<file path="src/rtl/alu_pkg.sv">
// alu_pkg: shared types and constants for the ALU arbiter slice.
//   alu_op_t    - 3-bit ALU select S, with the eight op constants
//   arb_state_t - arbiter FSM states
//   grant_t     - result of the round-robin grant decision
//   ALU_WIDTH   - operand/result width of alu_32_bit
package alu_pkg;

  localparam int ALU_WIDTH = 32;

  typedef logic [2:0] alu_op_t;

  localparam alu_op_t OP_ADD = 3'b000;
  localparam alu_op_t OP_SUB = 3'b001;
  localparam alu_op_t OP_AND = 3'b010;
  localparam alu_op_t OP_OR  = 3'b011;
  localparam alu_op_t OP_XOR = 3'b100;
  localparam alu_op_t OP_NOT = 3'b101;
  localparam alu_op_t OP_SLL = 3'b110;
  localparam alu_op_t OP_SRL = 3'b111;

  typedef enum logic [1:0] {
    IDLE = 2'd0,
    EXEC = 2'd1,
    RESP = 2'd2
  } arb_state_t;

  typedef struct packed {
    logic gnt;  // some requester is granted
    logic who;  // index of the granted requester
  } grant_t;

endpackage

</file>
<file path="src/rtl/alu_arbiter_if.sv">
// alu_arbiter_if: command and response channels of both requesters.
//   reqN_valid/ready/op/a/b - command handshake from requester N
//   rspN_valid/ready/data   - result handshake back to requester N
//   master - requester side, slave - arbiter side
interface alu_arbiter_if #(
  parameter int WIDTH = 32
);
  logic             req0_valid;
  logic             req0_ready;
  logic [2:0]       req0_op;
  logic [WIDTH-1:0] req0_a;
  logic [WIDTH-1:0] req0_b;
  logic             req1_valid;
  logic             req1_ready;
  logic [2:0]       req1_op;
  logic [WIDTH-1:0] req1_a;
  logic [WIDTH-1:0] req1_b;
  logic             rsp0_valid;
  logic             rsp0_ready;
  logic [WIDTH-1:0] rsp0_data;
  logic             rsp1_valid;
  logic             rsp1_ready;
  logic [WIDTH-1:0] rsp1_data;

  modport master (
    output req0_valid, req0_op, req0_a, req0_b, rsp0_ready,
    output req1_valid, req1_op, req1_a, req1_b, rsp1_ready,
    input  req0_ready, rsp0_valid, rsp0_data,
    input  req1_ready, rsp1_valid, rsp1_data
  );

  modport slave (
    input  req0_valid, req0_op, req0_a, req0_b, rsp0_ready,
    input  req1_valid, req1_op, req1_a, req1_b, rsp1_ready,
    output req0_ready, rsp0_valid, rsp0_data,
    output req1_ready, rsp1_valid, rsp1_data
  );
endinterface

</file>
<file path="src/rtl/alu_32_bit.sv">
// alu_32_bit: purely combinational ALU.
//   S - op select (alu_op_t), A/B - operands, Y - result
//   Arithmetic wraps modulo 2^WIDTH; shifts move A by one bit, zero-filled.
module alu_32_bit
  import alu_pkg::*;
#(
  parameter int WIDTH = ALU_WIDTH
) (
  input  alu_op_t          S,
  input  logic [WIDTH-1:0] A,
  input  logic [WIDTH-1:0] B,
  output logic [WIDTH-1:0] Y
);
  always_comb begin
    Y = '0;
    case (S)
      OP_ADD:  Y = A + B;
      OP_SUB:  Y = A - B;
      OP_AND:  Y = A & B;
      OP_OR:   Y = A | B;
      OP_XOR:  Y = A ^ B;
      OP_NOT:  Y = ~A;
      OP_SLL:  Y = {A[WIDTH-2:0], 1'b0};
      OP_SRL:  Y = {1'b0, A[WIDTH-1:1]};
      default: Y = '0;
    endcase
  end
endmodule

</file>
<file path="src/rtl/alu_arbiter.sv">
// alu_arbiter: shares one alu_32_bit between two requesters.
//   clk   - rising-edge clock
//   rst_n - asynchronous active-low reset
//   bus   - alu_arbiter_if.slave: both command channels and both
//           response channels
// One command is in flight at a time: IDLE grants (round-robin on a
// tie), EXEC runs the ALU on registered operands, RESP holds the result
// for the owner until it is taken.
module alu_arbiter
  import alu_pkg::*;
#(
  parameter int WIDTH = ALU_WIDTH
) (
  input  logic           clk,
  input  logic           rst_n,
  alu_arbiter_if.slave   bus
);

  // On a tie the requester that was not granted last wins.
  function automatic grant_t arb_grant(input logic v0, input logic v1,
                                       input logic last);
    grant_t g;
    g.gnt = v0 | v1;
    g.who = (v0 && v1) ? ~last : v1;
    return g;
  endfunction

  arb_state_t       state_q, state_d;
  logic             last_grant_q, last_grant_d;
  logic             owner_q, owner_d;
  alu_op_t          op_q, op_d;
  logic [WIDTH-1:0] a_q, a_d;
  logic [WIDTH-1:0] b_q, b_d;
  logic [WIDTH-1:0] result_q, result_d;
  logic [WIDTH-1:0] alu_y;
  grant_t           gnt;

  assign gnt = arb_grant(bus.req0_valid, bus.req1_valid, last_grant_q);

  // The ALU only ever sees the registered operands.
  alu_32_bit #(.WIDTH(WIDTH)) u_alu (
    .S (op_q),
    .A (a_q),
    .B (b_q),
    .Y (alu_y)
  );

  always_comb begin
    state_d        = state_q;
    last_grant_d   = last_grant_q;
    owner_d        = owner_q;
    op_d           = op_q;
    a_d            = a_q;
    b_d            = b_q;
    result_d       = result_q;
    bus.req0_ready = 1'b0;
    bus.req1_ready = 1'b0;
    bus.rsp0_valid = 1'b0;
    bus.rsp1_valid = 1'b0;
    case (state_q)
      IDLE: begin
        // Ready is combinational from valid, so gate it with rst_n to keep
        // it low while reset is held.
        if (gnt.gnt && rst_n) begin
          owner_d      = gnt.who;
          last_grant_d = gnt.who;
          state_d      = EXEC;
          if (gnt.who) begin
            bus.req1_ready = 1'b1;
            op_d           = bus.req1_op;
            a_d            = bus.req1_a;
            b_d            = bus.req1_b;
          end else begin
            bus.req0_ready = 1'b1;
            op_d           = bus.req0_op;
            a_d            = bus.req0_a;
            b_d            = bus.req0_b;
          end
        end
      end
      // Operand registers -> ALU -> result_q
      EXEC: begin
        result_d = alu_y;
        state_d  = RESP;
      end
      RESP: begin
        if (owner_q) begin
          bus.rsp1_valid = 1'b1;
          if (bus.rsp1_ready) state_d = IDLE;
        end else begin
          bus.rsp0_valid = 1'b1;
          if (bus.rsp0_ready) state_d = IDLE;
        end
      end
      default: state_d = IDLE;
    endcase
  end

  // Both data outputs carry result_q; only the owner's valid qualifies it.
  assign bus.rsp0_data = result_q;
  assign bus.rsp1_data = result_q;

  always_ff @(posedge clk or negedge rst_n) begin
    if (!rst_n) begin
      state_q      <= IDLE;
      last_grant_q <= 1'b1;
      owner_q      <= 1'b0;
      op_q         <= OP_ADD;
      a_q          <= '0;
      b_q          <= '0;
      result_q     <= '0;
    end else begin
      state_q      <= state_d;
      last_grant_q <= last_grant_d;
      owner_q      <= owner_d;
      op_q         <= op_d;
      a_q          <= a_d;
      b_q          <= b_d;
      result_q     <= result_d;
    end
  end

endmodule
</file>
<file path="src/flat_wrapper.sv">
// flat-port wrapper written by rule: the top's interface ports become plain ports
module alu_arbiter_flat import alu_pkg::*;
#(
  parameter int WIDTH = ALU_WIDTH
)
  (clk, rst_n, bus_req0_valid, bus_req0_op, bus_req0_a, bus_req0_b, bus_rsp0_ready, bus_req1_valid, bus_req1_op, bus_req1_a, bus_req1_b, bus_rsp1_ready, bus_req0_ready, bus_rsp0_valid, bus_rsp0_data, bus_req1_ready, bus_rsp1_valid, bus_rsp1_data);
  alu_arbiter_if #(.WIDTH(WIDTH)) bus_i ();
  input  logic clk;
  input  logic rst_n;
  input wire logic [$bits(bus_i.req0_valid)-1:0] bus_req0_valid;
  input wire logic [$bits(bus_i.req0_op)-1:0] bus_req0_op;
  input wire logic [$bits(bus_i.req0_a)-1:0] bus_req0_a;
  input wire logic [$bits(bus_i.req0_b)-1:0] bus_req0_b;
  input wire logic [$bits(bus_i.rsp0_ready)-1:0] bus_rsp0_ready;
  input wire logic [$bits(bus_i.req1_valid)-1:0] bus_req1_valid;
  input wire logic [$bits(bus_i.req1_op)-1:0] bus_req1_op;
  input wire logic [$bits(bus_i.req1_a)-1:0] bus_req1_a;
  input wire logic [$bits(bus_i.req1_b)-1:0] bus_req1_b;
  input wire logic [$bits(bus_i.rsp1_ready)-1:0] bus_rsp1_ready;
  output wire logic [$bits(bus_i.req0_ready)-1:0] bus_req0_ready;
  output wire logic [$bits(bus_i.rsp0_valid)-1:0] bus_rsp0_valid;
  output wire logic [$bits(bus_i.rsp0_data)-1:0] bus_rsp0_data;
  output wire logic [$bits(bus_i.req1_ready)-1:0] bus_req1_ready;
  output wire logic [$bits(bus_i.rsp1_valid)-1:0] bus_rsp1_valid;
  output wire logic [$bits(bus_i.rsp1_data)-1:0] bus_rsp1_data;
  assign bus_i.req0_valid = bus_req0_valid;
  assign bus_i.req0_op = bus_req0_op;
  assign bus_i.req0_a = bus_req0_a;
  assign bus_i.req0_b = bus_req0_b;
  assign bus_i.rsp0_ready = bus_rsp0_ready;
  assign bus_i.req1_valid = bus_req1_valid;
  assign bus_i.req1_op = bus_req1_op;
  assign bus_i.req1_a = bus_req1_a;
  assign bus_i.req1_b = bus_req1_b;
  assign bus_i.rsp1_ready = bus_rsp1_ready;
  assign bus_req0_ready = bus_i.req0_ready;
  assign bus_rsp0_valid = bus_i.rsp0_valid;
  assign bus_rsp0_data = bus_i.rsp0_data;
  assign bus_req1_ready = bus_i.req1_ready;
  assign bus_rsp1_valid = bus_i.rsp1_valid;
  assign bus_rsp1_data = bus_i.rsp1_data;
  alu_arbiter #(.WIDTH(WIDTH)) u_core (.clk(clk), .rst_n(rst_n), .bus(bus_i));
endmodule
</file>
<file path="config.mk">
export PLATFORM = ihp-sg13g2
export DESIGN_NAME = alu_arbiter_flat
export DESIGN_NICKNAME = d
export VERILOG_FILES = /design/src/rtl/alu_pkg.sv /design/src/rtl/alu_arbiter_if.sv /design/src/rtl/alu_32_bit.sv /design/src/rtl/alu_arbiter.sv /design/src/flat_wrapper.sv
export SDC_FILE = /design/constraint.sdc
export NUM_CORES = 1
export LEC_CHECK = 0
export BUFFER_PORTS_ARGS = -buffer_cell sg13g2_buf_2
export CAP_MARGIN = 20
export CORE_UTILIZATION = 30
export DETAILED_ROUTE_END_ITERATION = 8
export GPL_TIMING_DRIVEN = 0
export PLACE_DENSITY_LB_ADDON = 0.1
export SKIP_CTS_REPAIR_TIMING = 1
export SYNTH_ARGS = -nofsm -noshare
export SYNTH_HDL_FRONTEND = slang
export SYNTH_SLANG_ARGS = --single-unit
</file>
<file path="constraint.sdc">
create_clock -name clk -period 8.28 [get_ports clk]
set_input_delay 1.656 -clock clk [delete_from_list [all_inputs] [get_ports clk]]
set_output_delay 1.656 -clock clk [all_outputs]
set_load 0.01 [all_outputs]
</file>
==> qor.yml <==
clock_tree:
  clk_latency_ns: 0.31
  cts_buffers: 17
  ctsHtreeMaxLevel: 4
  cts_max_path_buffers: 2
  clkTransAtPathRegs_ns: 0.03
  clockRootBuffer: "buf_8"
  cts_sinks: 103
  cts_tree: "built"
route:
  drt-initial-drc-count: 873
  routed.top_layer: "Metal5"
  dr_wl_metal4_mm: 3.91
  wl_metal2_mm: 29.7
  route.detailed.drc: 0
  wl_per_cell_um: 37.7
  drtPass1Iterations: 5
  wl_metal3_mm: 34.5
  routed_wl_mm: 68.2
  ant_nets: 0
  vias_per_cell: 6.56
  vias: 11900
synth:
  yosys-top-cells-area: "dfrbpq_1 28%, o21ai_1 8.8%, a21oi_1 7.7%, buf_1 6.8%, nand2_1 5.8%"
  seq_area_frac_synth_pct: 28.3
  synth_top_flop_cell: "dfrbpq_1"
  ys_types: 38
  synthCells: 1440
  ys_warn_count: 1
  synth_common_cells: "173 x o21ai_1, 167 x buf_1, 152 x a21oi_1"
  synth_area_leader_cell: "dfrbpq_1"
  synth_area_per_cell_um2: 12.4
  syn_nets: 1580
  syn_area_um2: 17800
  yosysMostFrequentCell: "o21ai_1"
  yosys.area.top_type_share_pct: 28.3
  ys_seq_elements: 103
die:
  fp.coreArea_um2: 58900
  start_util_pct: 30.3
  dieArea_um2: 77700
  rows: 64
  nWellTaps: 0
  die_y_um: 279
  io-pin-count: 208
  die_w_um: 279
critical_path:
  r2r_cells: 24
  end_kind: "primary output"
  critPathKind: "in -> out"
  cp.arrival_ns: 4.15
  regToRegStartpoint: "u_core.op_q[2]$_DFFE_PN0P_"
  cp.required_ns: 6.62
  r2r_end: "u_core.bus.rsp0_data[29]$_DFFE_PN0P_"
  path_max_fanout: 8
  ff2ff_setup_slack_ns: 4.07
  startpoint_type: "input port"
placement:
  routabilityCongestion: 0.576
  io_buffer_count: 207
  dp_hpwl_mm: 56.1
  dp_cells: 1780
finish:
  drive_above_1_share_pct: 14.2
  area_growth_pct: 20.4
  antenna_cells: 0
  nets: 1939
  fin_cells: 1806
global_routing:
  overflow: 0
  track_usage_pct: 11.4
  antenna_found_initial: 1
  grt_max_degree: 17
  grt_pass1_vias: 12000
  grt_pass1_wl_mm: 96.5
timing:
  post-route-min-period_ns: 5.80
  maxSlewViolCount: 0
  post-route-period-util_pct: 70.1
  worstMarginPinSlew_ns: 0.463
  fanout_violations: 1
  fin_setup_tns_ns: 0
  hold_viol: 0
  rsz0062_at_grt: "no"
  clock.fmax_mhz: 172
  finalSetupViolCount: 0
  maxSlewHeadroom_pct: 81.5
  skew_ns: 0.00483
hold_path:
  min_from: "u_core.bus.rsp0_data[17]$_DFFE_PN0P_"
  holdPathStages: 2
  hp-class: "reg -> reg"
  min_to: "u_core.bus.rsp0_data[17]$_DFFE_PN0P_"
outcome:
  failed_checks: "fanout limit"
  status: "finished with violations"
power:
  power.density_nw_per_um2: 193
  power_leakage_nw: 2410
  ir_worst_vdd_uv: 4440
run:
  cap_violations: 0
## logic make-up after synthesis
logic type	after synthesis	synth area share (%)
flip-flops	103	28.3
XOR/XNOR	86	7.00
multiplexers	49	5.22
buffers and inverters	250	10.0
AO/OA/AOI/OAI	442	24.8
AND/OR/NAND/NOR	510	24.6
## per-stage QoR
step	total power, mW	hold WS, ns	setup WS, ns	instance area [um^2]	utilization (%)
2_1_floorplan	2.71	0.286	4.32	17800	-
3_3_place_gp	3.49	0.286	2.38	19700	33.5
3_5_place_dp	3.63	0.290	2.43	20700	35.1
4_1_cts	4.11	0.300	2.42	21500	36.5
5_1_grt	4.44	0.321	2.29	21500	36.5
6_report	4.14	0.291	2.48	21500	36.5
## layer usage
layer,track usage [%],vias up
Metal5,0.00894,-
Metal4,0.655,12
Metal3,20.7,479
Metal2,24.7,5619
Metal1,-,5743
## critical path, stage by stage
cell and delay, ns:
buf_2 0.06, buf_1 0.21, buf_1 0.23, buf_1 0.22
buf_1 0.24, inv_1 0.07, nor3_1 0.12, o21ai_1 0.06
buf_1 0.10, buf_1 0.20, buf_1 0.30, buf_1 0.23
buf_1 0.25, nor2_1 0.09, buf_2 0.11
## registers in the layout, indices dropped and copies added (netlist names)
name,flops
u_core.op_q,3
u_core.last_grant_q,1
u_core.state_q,2
u_core.bus.rsp0_data,32
u_core.b_q,32
u_core.owner_q,1
u_core.a_q,32
## worst max path at each step
| stage | start | endpoint | slack, ns |
|---|---|---|---|
| after floorplan | rst_n | bus_req0_ready | 4.32 |
| after global placement | rst_n | bus_req0_ready | 2.38 |
| after detailed placement | rst_n | bus_req0_ready | 2.43 |
| after CTS | rst_n | bus_req0_ready | 2.42 |
| after global routing | rst_n | bus_req0_ready | 2.29 |
| final | rst_n | bus_req0_ready | 2.48 |
## layout by cell type (no fill, tap or decap), types with 40 or more instances in the layout
cell type | Yosys | final
nand2_1 | 142 | 142
a22oi_1 | 50 | 50
o21ai_1 | 173 | 173
buf_1 | 167 | 300
a21oi_1 | 152 | 152
and2_1 | 62 | 62
dfrbpq_1 | 103 | 103
buf_2 | 12 | 219
nor2_1 | 111 | 111
nand3_1 | 40 | 40
mux2_1 | 46 | 46
xnor2_1 | 62 | 62
inv_1 | 62 | 71
## power by group
group	internal (mW)	total [mW]	switching (mW)
clock	0.293	0.474	0.179
sequential	0.983	1.07	0.0863
combinational	0.969	2.60	1.63
## layout make-up
| cell class | count | area [um^2] |
|---|---|---|
| clock buffers | 17 | 749 |
| repair buffers | 340 | 2840 |
| flip-flops and latches | 103 | 5050 |
| fillers | 4028 | 37400 |
| clock inverters | 9 | 49.0 |
| multi-input cells | 1087 | 11000 |
| inverters | 63 | 345 |
| plain buffers | 187 | 1450 |
Power figures use the tool's default switching activity.
